==> src/rtl/state_dump_ctrl.sv <==
// state_dump_ctrl: streams a snapshot of the core's register file and data memory
// out through a valid/ready beat interface.
//
// Beat order: 16 register pairs (kind 00), MEM_BYTES/4 little-endian memory words
// (kind 01), then an optional XOR checksum beat (kind 10) when DUMP_CHECKSUM_EN is
// defined. Without DUMP_CHECKSUM_EN no checksum state or logic is built.
//
// Parameter
//   MEM_BYTES   bytes of data memory dumped; must be a multiple of 4 and >= 4
// Ports
//   clk, reset              clock, synchronous active-high reset
//   start                   begin a dump (only looked at while idle)
//   dumpActive              core ports are steered to this block
//   regAddr1/2, regData1/2  register-file read ports (data valid same cycle)
//   memAddr, memRead        data-memory byte address and read enable
//   memDataIn               data-memory read data, bits [7:0] used
//   outValid, outReady      beat handshake
//   outKind, outIndex       beat type and index within its type
//   outDataHi, outDataLo    beat payload
//   done                    one-cycle pulse after the final beat is accepted
module state_dump_ctrl #(
    parameter int unsigned MEM_BYTES = 64
) (
    input  logic        clk,
    input  logic        reset,
    input  logic        start,
    output logic        dumpActive,
    output logic [4:0]  regAddr1,
    output logic [4:0]  regAddr2,
    input  logic [31:0] regData1,
    input  logic [31:0] regData2,
    output logic [31:0] memAddr,
    output logic        memRead,
    input  logic [31:0] memDataIn,
    output logic        outValid,
    input  logic        outReady,
    output logic [1:0]  outKind,
    output logic [7:0]  outIndex,
    output logic [31:0] outDataHi,
    output logic [31:0] outDataLo,
    output logic        done
);

    localparam int unsigned ADDR_W = $clog2(MEM_BYTES + 1);
    localparam int unsigned PAIR_W = 4;
    localparam logic [1:0]  KIND_REG = 2'b00;
    localparam logic [1:0]  KIND_MEM = 2'b01;
    localparam logic [PAIR_W-1:0] LAST_PAIR = PAIR_W'(15);

    typedef enum logic [2:0] {
        IDLE       = 3'd0,
        REG_LOAD   = 3'd1,
        REG_EMIT   = 3'd2,
        MEM_GATHER = 3'd3,
        MEM_EMIT   = 3'd4
`ifdef DUMP_CHECKSUM_EN
        ,
        SUM_EMIT   = 3'd5
`endif
    } state_t;

    state_t              state, stateNext;
    logic [PAIR_W-1:0]   pairCnt, pairNext;
    logic [ADDR_W-1:0]   byteAddr, addrNext;
    logic [31:0]         hiNext, loNext;
    logic [1:0]          kindNext;
    logic [7:0]          indexNext;
    logic                doneNext;
    logic                activeNext;
    logic                validNext;
    logic                memReadNext;
    logic [31:0]         memAddrNext;
    logic [4:0]          regAddr1Next, regAddr2Next;

`ifdef DUMP_CHECKSUM_EN
    localparam logic [1:0] KIND_SUM = 2'b10;
    logic [31:0] checksum, sumNext;
    logic [31:0] beatXor;
    assign beatXor = outDataHi ^ outDataLo;
`endif

    // Only the low byte of the memory bus carries data.
    logic unusedMemBits;
    assign unusedMemBits = ^memDataIn[31:8];

    // Next-state, datapath and next-output logic.
    always_comb begin
        stateNext = state;
        pairNext  = pairCnt;
        addrNext  = byteAddr;
        hiNext    = outDataHi;
        loNext    = outDataLo;
        kindNext  = outKind;
        indexNext = outIndex;
        doneNext  = 1'b0;
`ifdef DUMP_CHECKSUM_EN
        sumNext   = checksum;
`endif

        case (state)
            IDLE: begin
                if (start) begin
                    stateNext = REG_LOAD;
                    pairNext  = '0;
`ifdef DUMP_CHECKSUM_EN
                    sumNext   = '0;
`endif
                end
            end

            REG_LOAD: begin
                hiNext    = regData1;
                loNext    = regData2;
                kindNext  = KIND_REG;
                indexNext = 8'(pairCnt);
                stateNext = REG_EMIT;
            end

            REG_EMIT: begin
                if (outReady) begin
`ifdef DUMP_CHECKSUM_EN
                    sumNext = checksum ^ beatXor;
`endif
                    if (pairCnt == LAST_PAIR) begin
                        stateNext = MEM_GATHER;
                        addrNext  = '0;
                    end else begin
                        pairNext  = pairCnt + PAIR_W'(1);
                        stateNext = REG_LOAD;
                    end
                end
            end

            MEM_GATHER: begin
                // Byte lane follows the low address bits: little-endian packing.
                loNext[{byteAddr[1:0], 3'b000} +: 8] = memDataIn[7:0];
                addrNext = byteAddr + ADDR_W'(1);
                if (byteAddr[1:0] == 2'd3) begin
                    stateNext = MEM_EMIT;
                    hiNext    = '0;
                    kindNext  = KIND_MEM;
                    indexNext = 8'(byteAddr >> 2);
                end
            end

            MEM_EMIT: begin
                if (outReady) begin
`ifdef DUMP_CHECKSUM_EN
                    sumNext = checksum ^ beatXor;
`endif
                    // byteAddr already points at the next word's base here.
                    if (byteAddr < ADDR_W'(MEM_BYTES)) begin
                        stateNext = MEM_GATHER;
                    end else begin
`ifdef DUMP_CHECKSUM_EN
                        stateNext = SUM_EMIT;
                        hiNext    = '0;
                        loNext    = checksum ^ beatXor;
                        kindNext  = KIND_SUM;
                        indexNext = '0;
`else
                        stateNext = IDLE;
                        doneNext  = 1'b1;
`endif
                    end
                end
            end

`ifdef DUMP_CHECKSUM_EN
            SUM_EMIT: begin
                if (outReady) begin
                    stateNext = IDLE;
                    doneNext  = 1'b1;
                end
            end
`endif

            default: stateNext = IDLE;
        endcase

        // Sideband outputs are registered from the state being entered.
        activeNext   = (stateNext != IDLE);
        validNext    = (stateNext == REG_EMIT) || (stateNext == MEM_EMIT)
`ifdef DUMP_CHECKSUM_EN
                       || (stateNext == SUM_EMIT)
`endif
                       ;
        memReadNext  = (stateNext == MEM_GATHER);
        memAddrNext  = (stateNext == MEM_GATHER) ? 32'(addrNext) : '0;
        regAddr1Next = (stateNext == REG_LOAD) ? {pairNext, 1'b0} : '0;
        regAddr2Next = (stateNext == REG_LOAD) ? {pairNext, 1'b1} : '0;
    end

    // State and output registers.
    always_ff @(posedge clk) begin
        if (reset) begin
            state      <= IDLE;
            pairCnt    <= '0;
            byteAddr   <= '0;
            dumpActive <= 1'b0;
            outValid   <= 1'b0;
            outKind    <= '0;
            outIndex   <= '0;
            outDataHi  <= '0;
            outDataLo  <= '0;
            done       <= 1'b0;
            memRead    <= 1'b0;
            memAddr    <= '0;
            regAddr1   <= '0;
            regAddr2   <= '0;
`ifdef DUMP_CHECKSUM_EN
            checksum   <= '0;
`endif
        end else begin
            state      <= stateNext;
            pairCnt    <= pairNext;
            byteAddr   <= addrNext;
            dumpActive <= activeNext;
            outValid   <= validNext;
            outKind    <= kindNext;
            outIndex   <= indexNext;
            outDataHi  <= hiNext;
            outDataLo  <= loNext;
            done       <= doneNext;
            memRead    <= memReadNext;
            memAddr    <= memAddrNext;
            regAddr1   <= regAddr1Next;
            regAddr2   <= regAddr2Next;
`ifdef DUMP_CHECKSUM_EN
            checksum   <= sumNext;
`endif
        end
    end

endmodule

==> config.mk <==
export PLATFORM = ihp-sg13g2
export DESIGN_NAME = state_dump_ctrl
export DESIGN_NICKNAME = d
export VERILOG_FILES = /design/src/rtl/state_dump_ctrl.sv
export SDC_FILE = /design/constraint.sdc
export NUM_CORES = 1
export LEC_CHECK = 0
export BUFFER_PORTS_ARGS = -buffer_cell sg13g2_buf_2
export CAP_MARGIN = 20
export CORE_ASPECT_RATIO = 2
export CORE_MARGIN = 20
export CORE_UTILIZATION = 40
export CTS_BUF_LIST = sg13g2_buf_8
export DETAILED_ROUTE_END_ITERATION = 8
export GPL_TIMING_DRIVEN = 0
export MAX_ROUTING_LAYER = Metal4
export PLACE_DENSITY = 0.75
export SYNTH_ARGS = -nofsm -noshare
export SYNTH_HDL_FRONTEND = slang
export SYNTH_SLANG_ARGS = --single-unit
==> constraint.sdc <==
create_clock -name clk -period 2.2 [get_ports clk]
set_input_delay 0.33 -clock clk [delete_from_list [all_inputs] [get_ports clk]]
set_output_delay 0.33 -clock clk [all_outputs]
set_load 0.05 [all_outputs]
==> ihp-sg13g2_excerpts/config.mk <==
# Some lines of ihp-sg13g2/config.mk
# The design's config.mk overrides what is set with ?=.
export DONT_USE_CELLS += \
sg13g2_lgcp_1 \
sg13g2_sighold \
sg13g2_slgcp_1 \
sg13g2_dfrbp_2
export IO_PLACER_V ?= Metal2
export IO_PLACER_H ?= Metal3
export CORE_MARGIN ?= 17.5
export PLACE_DENSITY ?= 0.65
export MIN_ROUTING_LAYER    ?= Metal2
export MAX_ROUTING_LAYER    ?= Metal5
==> ihp-sg13g2_excerpts/tech.lef <==
# Some lines of ihp-sg13g2/lef/sg13g2_tech.lef
LAYER Metal1
  TYPE ROUTING ;
  DIRECTION HORIZONTAL ;
  PITCH 0.42 ;
  WIDTH 0.16 ;
END Metal1
LAYER Metal2
  TYPE ROUTING ;
  DIRECTION VERTICAL ;
  PITCH 0.48 ;
  WIDTH 0.20 ;
END Metal2
LAYER Metal3
  TYPE ROUTING ;
  DIRECTION HORIZONTAL ;
  PITCH 0.42 ;
  WIDTH 0.20 ;
END Metal3
LAYER Metal4
  TYPE ROUTING ;
  DIRECTION VERTICAL ;
  PITCH 0.48 ;
  WIDTH 0.20 ;
END Metal4
LAYER Metal5
  TYPE ROUTING ;
  DIRECTION HORIZONTAL ;
  PITCH 0.42 ;
  WIDTH 0.20 ;
END Metal5
# Some lines of ihp-sg13g2/lef/sg13g2_stdcell.lef
SITE CoreSite
  CLASS CORE ;
  SIZE 0.48 BY 3.78 ;
END CoreSite
==> ihp-sg13g2_excerpts/setRC.tcl <==
# Some lines of ihp-sg13g2/setRC.tcl
# Resistance in kohm and capacitance in pF, per um of wire. Final timing uses extracted values instead.
set_layer_rc -layer Metal2 -resistance 2.53519E-03 -capacitance 1.69121E-04
set_layer_rc -layer Metal3 -resistance 1.54329E-03 -capacitance 1.82832E-04
set_layer_rc -layer Metal4 -resistance 6.31424E-04 -capacitance 1.66454E-04
set_layer_rc -layer Metal5 -resistance 6.84051E-04 -capacitance 8.57431E-05
set_wire_rc -signal -resistance 2.07259E-03 -capacitance 1.73072E-04
set_wire_rc -clock -resistance 2.48603E-03 -capacitance 1.44812E-04
==> ihp-sg13g2_excerpts/cells.lib <==
/* An excerpt, not the whole library; the values are those that the flow read. It holds, for a
   selection of cell families, the type with the most total area after synthesis. It also covers
   part of the worst setup path after synthesis. Some of that path's arcs have their delay table, in
   full. Where several tables fit an arc's edges, the slowest sets its delay; tables that set no
   delay on this path are left out. Further tables are examples, with their first few index points
   only. Everything else is left out. */
/* ihp-sg13g2/lib/sg13g2_stdcell_typ_1p20V_25C.lib */
library (sg13g2_stdcell_typ_1p20V_25C) {
  delay_model : table_lookup;
  capacitive_load_unit (1,pf);
  leakage_power_unit : "1pW";
  time_unit : "1ns";
  voltage_unit : "1V";
  input_threshold_pct_fall : 50;
  input_threshold_pct_rise : 50;
  nom_temperature : 25;
  nom_voltage : 1.2;
  output_threshold_pct_fall : 50;
  output_threshold_pct_rise : 50;
  slew_lower_threshold_pct_fall : 20;
  slew_lower_threshold_pct_rise : 20;
  slew_upper_threshold_pct_fall : 80;
  slew_upper_threshold_pct_rise : 80;
  operating_conditions (sg13g2_stdcell_typ_1p20V_25C) {
    process : 1;
    temperature : 25;
    voltage : 1.2;
  }
  power_lut_template (POWER_7x7ds1) {
    variable_1 : input_transition_time;
    variable_2 : total_output_net_capacitance;
  }
  lu_table_template (TIMING_DELAY_7x7ds1) {
    variable_1 : input_net_transition;
    variable_2 : total_output_net_capacitance;
  }
  power_lut_template (passive_POWER_7x1ds1) {
    variable_1 : input_transition_time;
  }
  cell (sg13g2_a21oi_1) {
    area : 9.072;
    cell_leakage_power : 114.477;
    pin (Y) {
      direction : "output";
      function : "!((A1*A2)+B1)";
      max_capacitance : 0.3;
      internal_power () {
        related_pin : "B1";
        rise_power (POWER_7x7ds1) {
          index_1 ("0.0186, 0.0966, 0.174");
          index_2 ("0.001, 0.0234, 0.039");
          values ( \
            "0.00220478, 0.00264468, 0.0026041", \
            "0.00214634, 0.00240001, 0.00244723", \
            "0.00229774, 0.00232475, 0.00238325" \
          );
        }
      }
    }
    pin (A1) {
      direction : "input";
      capacitance : 0.00301392;
    }
    pin (A2) {
      direction : "input";
      capacitance : 0.00304949;
    }
    pin (B1) {
      direction : "input";
      capacitance : 0.00287829;
    }
  }
  cell (sg13g2_a221oi_1) {
    area : 14.5152;
    pin (Y) {
      direction : "output";
      function : "!((A1*A2)+(B1*B2)+C1)";
      max_capacitance : 0.3;
      timing () {
        related_pin : "A2";
        timing_sense : negative_unate;
        timing_type : combinational;
        when : "(A1 * B1 * !B2 * !C1)";
        cell_rise (TIMING_DELAY_7x7ds1) {
          index_1 ("0.0186, 0.0966, 0.174, 0.3294, 0.6408, 1.263, 2.5074");
          index_2 ("0.001, 0.0234, 0.039, 0.0648, 0.108, 0.18, 0.3");
          values ( \
            "0.118621, 0.318279, 0.455509, 0.682144, 1.06126, 1.69295, 2.74547", \
            "0.148888, 0.349803, 0.48724, 0.714417, 1.09371, 1.72585, 2.77782", \
            "0.16945, 0.373222, 0.510878, 0.738071, 1.11769, 1.74922, 2.80309", \
            "0.200227, 0.415539, 0.554807, 0.782205, 1.16219, 1.79458, 2.84683", \
            "0.241427, 0.486626, 0.633852, 0.867223, 1.24912, 1.88153, 2.93511", \
            "0.2868, 0.592015, 0.759565, 1.01333, 1.41199, 2.05194, 3.10514", \
            "0.339234, 0.742133, 0.949066, 1.24206, 1.68704, 2.36914, 3.44898" \
          );
        }
      }
    }
    pin (A1) {
      direction : "input";
      capacitance : 0.00296655;
    }
    pin (A2) {
      direction : "input";
      capacitance : 0.00300247;
    }
    pin (B1) {
      direction : "input";
      capacitance : 0.00292453;
    }
    pin (B2) {
      direction : "input";
      capacitance : 0.00302059;
    }
    pin (C1) {
      direction : "input";
      capacitance : 0.0028559;
    }
  }
  cell (sg13g2_and3_2) {
    area : 12.7008;
    pin (X) {
      direction : "output";
      function : "(A*B*C)";
      max_capacitance : 0.6;
      timing () {
        related_pin : "B";
        timing_sense : positive_unate;
        timing_type : combinational;
        cell_rise (TIMING_DELAY_7x7ds1) {
          index_1 ("0.0186, 0.0966, 0.174, 0.3294, 0.6408, 1.263, 2.5074");
          index_2 ("0.001, 0.0468, 0.078, 0.1296, 0.216, 0.36, 0.6");
          values ( \
            "0.121094, 0.210044, 0.255274, 0.32805, 0.448608, 0.648675, 0.982184", \
            "0.153584, 0.242931, 0.288392, 0.361214, 0.481827, 0.681967, 1.01656", \
            "0.179479, 0.270298, 0.315952, 0.388795, 0.509439, 0.709676, 1.04321", \
            "0.220003, 0.314374, 0.360346, 0.433504, 0.554166, 0.754666, 1.08818", \
            "0.280307, 0.381701, 0.428512, 0.500585, 0.62096, 0.820976, 1.15489", \
            "0.364509, 0.480918, 0.528895, 0.600924, 0.720674, 0.920686, 1.25366", \
            "0.480071, 0.618376, 0.672422, 0.747682, 0.869313, 1.06818, 1.39952" \
          );
        }
      }
    }
    pin (A) {
      direction : "input";
      capacitance : 0.00255446;
    }
    pin (B) {
      direction : "input";
      capacitance : 0.00252396;
    }
    pin (C) {
      direction : "input";
      capacitance : 0.00252784;
    }
  }
  cell (sg13g2_buf_1) {
    area : 7.2576;
    cell_leakage_power : 110.317;
    pin (X) {
      direction : "output";
      function : "A";
      max_capacitance : 0.3;
    }
    pin (A) {
      direction : "input";
      capacitance : 0.00226339;
    }
  }
  cell (sg13g2_dfrbpq_1) {
    area : 48.9888;
    cell_leakage_power : 510.516;
    pin (Q) {
      direction : "output";
      function : "IQ";
      max_capacitance : 0.3;
    }
    pin (CLK) {
      direction : "input";
      capacitance : 0.00276968;
      internal_power () {
        rise_power (passive_POWER_7x1ds1) {
          index_1 ("0.0186, 0.0966, 0.174");
          values ( \
            "0.0110468, 0.0106605, 0.0106869" \
          );
        }
      }
    }
    pin (D) {
      direction : "input";
      capacitance : 0.00141962;
    }
    pin (RESET_B) {
      direction : "input";
      capacitance : 0.00508666;
    }
    ff (IQ,IQN) {
      clear : "RESET_B'";
      clocked_on : "CLK";
      next_state : "D";
    }
  }
  cell (sg13g2_nand2_1) {
    area : 7.2576;
    cell_leakage_power : 81.2456;
    pin (Y) {
      direction : "output";
      function : "!(A*B)";
      max_capacitance : 0.3;
    }
    pin (A) {
      direction : "input";
      capacitance : 0.00288593;
    }
    pin (B) {
      direction : "input";
      capacitance : 0.00297812;
    }
  }
  cell (sg13g2_nand2b_2) {
    area : 14.5152;
    pin (Y) {
      direction : "output";
      function : "!(!A_N*B)";
      max_capacitance : 0.6;
      timing () {
        related_pin : "A_N";
        timing_sense : positive_unate;
        timing_type : combinational;
        cell_fall (TIMING_DELAY_7x7ds1) {
          index_1 ("0.0186, 0.0966, 0.174, 0.3294, 0.6408, 1.263, 2.5074");
          index_2 ("0.001, 0.0468, 0.078, 0.1296, 0.216, 0.36, 0.6");
          values ( \
            "0.0842136, 0.188233, 0.254974, 0.364938, 0.548765, 0.855287, 1.36588", \
            "0.122387, 0.226631, 0.293458, 0.40356, 0.587554, 0.894106, 1.40512", \
            "0.148539, 0.254066, 0.320917, 0.431082, 0.615266, 0.92166, 1.43262", \
            "0.18721, 0.295218, 0.362141, 0.472347, 0.656424, 0.963047, 1.47398", \
            "0.240283, 0.354225, 0.421262, 0.53126, 0.715459, 1.02227, 1.53309", \
            "0.305728, 0.43165, 0.497936, 0.608675, 0.79228, 1.09934, 1.60973", \
            "0.386684, 0.53154, 0.601177, 0.71073, 0.894434, 1.20021, 1.71059" \
          );
        }
      }
    }
    pin (A_N) {
      direction : "input";
      capacitance : 0.00219968;
    }
    pin (B) {
      direction : "input";
      capacitance : 0.00561566;
    }
  }
  cell (sg13g2_nor2_1) {
    area : 7.2576;
    cell_leakage_power : 82.9235;
    pin (Y) {
      direction : "output";
      function : "!(A+B)";
      max_capacitance : 0.3;
    }
    pin (A) {
      direction : "input";
      capacitance : 0.00304068;
    }
    pin (B) {
      direction : "input";
      capacitance : 0.00291906;
    }
  }
}
Use of the excerpt's cells after synthesis
{"cell": "dfrbpq_1", "count": 100, "area_um2": 4898.9}
{"cell": "a21oi_1", "count": 66, "area_um2": 598.8}
{"cell": "nand2_1", "count": 59, "area_um2": 428.2}
{"cell": "buf_1", "count": 58, "area_um2": 420.9}
{"cell": "nor2_1", "count": 45, "area_um2": 326.6}
{"cell": "a221oi_1", "count": 16, "area_um2": 232.2}
{"cell": "nand2b_2", "count": 2, "area_um2": 29.0}
{"cell": "and3_2", "count": 2, "area_um2": 25.4}
{"cell": "other types (27)", "count": 182, "area_um2": 1853.7}
{"cell": "total", "count": 530, "area_um2": 8813.8}

Worst setup path after synthesis, arc by arc
OpenSTA, ideal clock, no wires.
{"block": "synth_path_start", "path_kind": "in2reg", "port_arrival_ns": 0.3300}
{"cell": "buf_8", "pins": "A->X", "edges": "rise->rise", "in_slew_ns": 0.0000, "load_cap_pF": 0.0273, "arc_delay_ns": 0.0571}
{"cell": "and3_2", "pins": "B->X", "edges": "rise->rise", "in_slew_ns": 0.0262, "load_cap_pF": 0.0093, "arc_delay_ns": 0.1404}
{"cell": "a21oi_1", "pins": "A2->Y", "edges": "rise->fall", "in_slew_ns": 0.0468, "load_cap_pF": 0.0050, "arc_delay_ns": 0.0717}
{"cell": "nand2b_2", "pins": "A_N->Y", "edges": "fall->fall", "in_slew_ns": 0.0550, "load_cap_pF": 0.0154, "arc_delay_ns": 0.1348}
{"cell": "a221oi_1", "pins": "A2->Y", "edges": "fall->rise", "in_slew_ns": 0.0686, "load_cap_pF": 0.0087, "arc_delay_ns": 0.2073}
{"cell": "nor2_1", "pins": "B->Y", "edges": "rise->fall", "in_slew_ns": 0.1778, "load_cap_pF": 0.0014, "arc_delay_ns": 0.0568}
{"block": "synth_path_end", "arrival_time_ns": 0.9982, "t_required_ns": 2.0751, "slack_ns": 1.0769}

==> summary.md <==
| Metric | Value |
|---|---|
| Worst-margin pin slew | `0.292 ns` |
| Max-capacitance violation count | `0` |
| Global Route Usage Sum | `12.2%` |
| Die Ht | `250 um` |
| Hpwl dp | `18900 um` |
| Cell Pwr Density | `348 nW/um^2` |
| Total Wirelength | `22700 um` |
| Failing checks | `fanout limit` |
| # Post-CTS Setup Buffers | `0` |
| Yosys cell types | `35` |
| Die area | `36200 um^2` |
| FMAX | `522 MHz` |
| Post-DP Area | `11500 um^2` |
| Status | `complete, but fails checks` |
| Hold Buf Count CTS | `0` |
| CTS tree | `built` |
| Initial antenna violation count | `0` |
| Worst vdd ir | `5.71 mV` |
| Setup TNS | `0 ns` |
| 1st-pass router iterations | `4` |
| Diode count | `0` |
| Die W | `145 um` |
| Max-fanout violation count | `1` |
| WL/cell | `25.6 um` |
| DRC | `0` |
| Hold Violations, Final | `0` |
| GR Overflow Total | `0` |
| Most common cell after layout, fill and taps aside | `buf_2` |
| Sequential cell area fraction in the yosys report | `55.6%` |
| CTS resizes | `0` |
| Starting density of the core | `41.3%` |
| I/O Pins | `220` |
| Antenna-violating nets left | `0` |
| Worst rel slew slack | `88.3%` |
| Num CTS Buffers | `17` |
| Post-Syn Area | `8810 um^2` |
| Critical path capture point type | `register` |
| Mapped Cells | `530` |
| Tap cell count | `0` |
| CP arrival | `2.02 ns` |
| Share of the synthesized area in the top cell type | `55.6%` |
| Nets | `976` |
| RSZ-0062 raised after global routing | `no` |
| Htree depth | `4` |
| Yosys top cell by area | `dfrbpq_1` |
| HP Class | `primary input to register` |
| DR vias/cell | `5.20` |
| Final instance area | `11900 um^2` |
| Core area | `21400 um^2` |
| Metal3 wire length | `10300 um` |
| Number of port buffers | `163` |
| Slew Viols, Final | `0` |
| Iter 0 DRT Violations | `187` |
| Area grow syn2layout | `35.6%` |
| Syn avg cell area | `16.6 um^2` |
| Crit Path Class | `register to register` |
| Min Tclk post-route | `1.92 ns` |
| Final setup vio count | `0` |
| Clock latency on the worst-skew pair | `0.23 ns` |
| GPL Wtd Cong | `0.763` |
| Clock buffer depth | `2` |
| Vias in the first global route | `4822` |
| Yosys reg bits | `100` |
| Metal4 wire length | `661 um` |
| CP required | `2.31 ns` |
| Ys Warns | `1` |
| Clock Skew | `0.00346 ns` |
| Worst-path clk slew | `0.03 ns` |
| Largest net degree at the start of global routing | `17` |
| Metal2 WL | `11800 um` |
| First-pass GRT wire length | `34300 um` |
| Share of layout cells above drive strength 1 | `24.2%` |
| Root Buffer | `buf_8` |
| Rows | `54` |
| Clock tree sinks | `100` |
| Pleak | `0.636 uW` |
| Setup crit start kind | `register` |
| Area contributors post-synth | `dfrbpq_1 (56%), a21oi_1 (6.8%), nand2_1 (4.9%), buf_1 (4.8%), nand3_1 (4.3%)` |
| Vias | `4604` |
| Most frequent cells in the layout | `buf_2 (170), dfrbpq_1 (100), tiehi (100)` |
| CP Max Fanout | `8` |
| Final Cycle Share | `87.2%` |
==> cell type report <==
class                   count  area (um^2)
fillers                  1253         9410
inverters                  13         70.8
plain buffers              73          655
repair buffers            199         1740
clock inverters            12         65.3
multi-input cells         342         3180
tie cells                 130          943
flip-flops and latches    100         4900
clock buffers              17          401
==> worst paths after layout <==
| path | from | end | slack [ns] | cells past startpoint |
|---|---|---|---|---|
| worst max register to register | state[1]$_SDFF_PP0_ | outDataHi[21]$_SDFFE_PP0P_ | 0.28 | 13 |
| worst max-delay path | state[1]$_SDFF_PP0_ | outDataHi[21]$_SDFFE_PP0P_ | 0.28 | 13 |
| worst min-delay path | regData1[9] | outDataHi[9]$_SDFFE_PP0P_ | 0.26 | 3 |
| worst min register to register | outDataLo[24]$_SDFFE_PP0P_ | outDataLo[24]$_SDFFE_PP0P_ | 0.29 | 2 |
==> kinds of logic (layout without fill, tap and decap cells) <==
kind of cell / after synthesis / count (layout) / synth area share, %
muxes: 2 / 2 / 0.412
other: 2 / 130 / 0.165
buffers and inverters: 86 / 314 / 8.23
and+or+nand+nor: 223 / 223 / 22.0
DFF: 100 / 100 / 55.6
AOI/OAI and AO/OA: 117 / 117 / 13.6
==> worst max-delay path: stages (launching register included) <==
cell	delay, ns
dfrbpq_1	0.18
buf_8	0.08
buf_1	0.13
nand3b_1	0.08
buf_4	0.10
buf_1	0.16
or2_1	0.13
buf_1	0.11
buf_8	0.10
buf_1	0.21
buf_8	0.14
buf_1	0.17
nand3_1	0.11
a21oi_1	0.09
==> registers in the layout, indices dropped and copies added, names as in the netlist <==
name,cells
memAddr,7
done,1
outDataLo,32
dumpActive,1
byteAddr,7
regAddr2,5
outValid,1
memRead,1
outKind,1
pairCnt,4
state,3
outIndex,5
outDataHi,32
==> metrics by stage <==
step | util [%] | std cells | hold WS (ns) | power, uW | setup slack (ns)
2_1_floorplan | - | 658 | 0.295 | 2950 | 1.08
3_3_place_gp | 52.5 | 821 | 0.286 | 3110 | 0.891
3_5_place_dp | 53.8 | 857 | 0.288 | 3130 | 0.301
4_1_cts | 55.9 | 886 | 0.242 | 4170 | 0.286
5_1_grt | 55.9 | 886 | 0.238 | 4290 | 0.0899
6_report | 55.9 | 886 | 0.264 | 4160 | 0.283
==> layer usage <==
layer | vias up | global-route usage [%] | part of all wire [%]
Metal1 | 2437 | - | -
Metal2 | 2071 | 22.4 | 52
Metal3 | 96 | 13.6 | 45
Metal4 | 0 | 0 | 2.9
Metal5 | - | - | 0
==> Yosys cell counts, drive strengths merged <==
master    n
nand3    42
nand2b    9
nor4      2
dfrbpq  100
nor2b    16
tielo     1
nand2    60
nor3      9
or3       1
nand3b    9
inv      13
or2       9
a221oi   16
tiehi     1
a22oi    16
a21oi    68
o21ai    15
buf      73
nand4     2
mux2      2
nor2     53
and3      2
a21o      2
and2      7
and4      2
==> power by group <==
group | switching (uW) | internal (uW)
clock | 467 | 580
combinational | 365 | 159
sequential | 24.7 | 2560
Power figures use the tool's default switching activity.
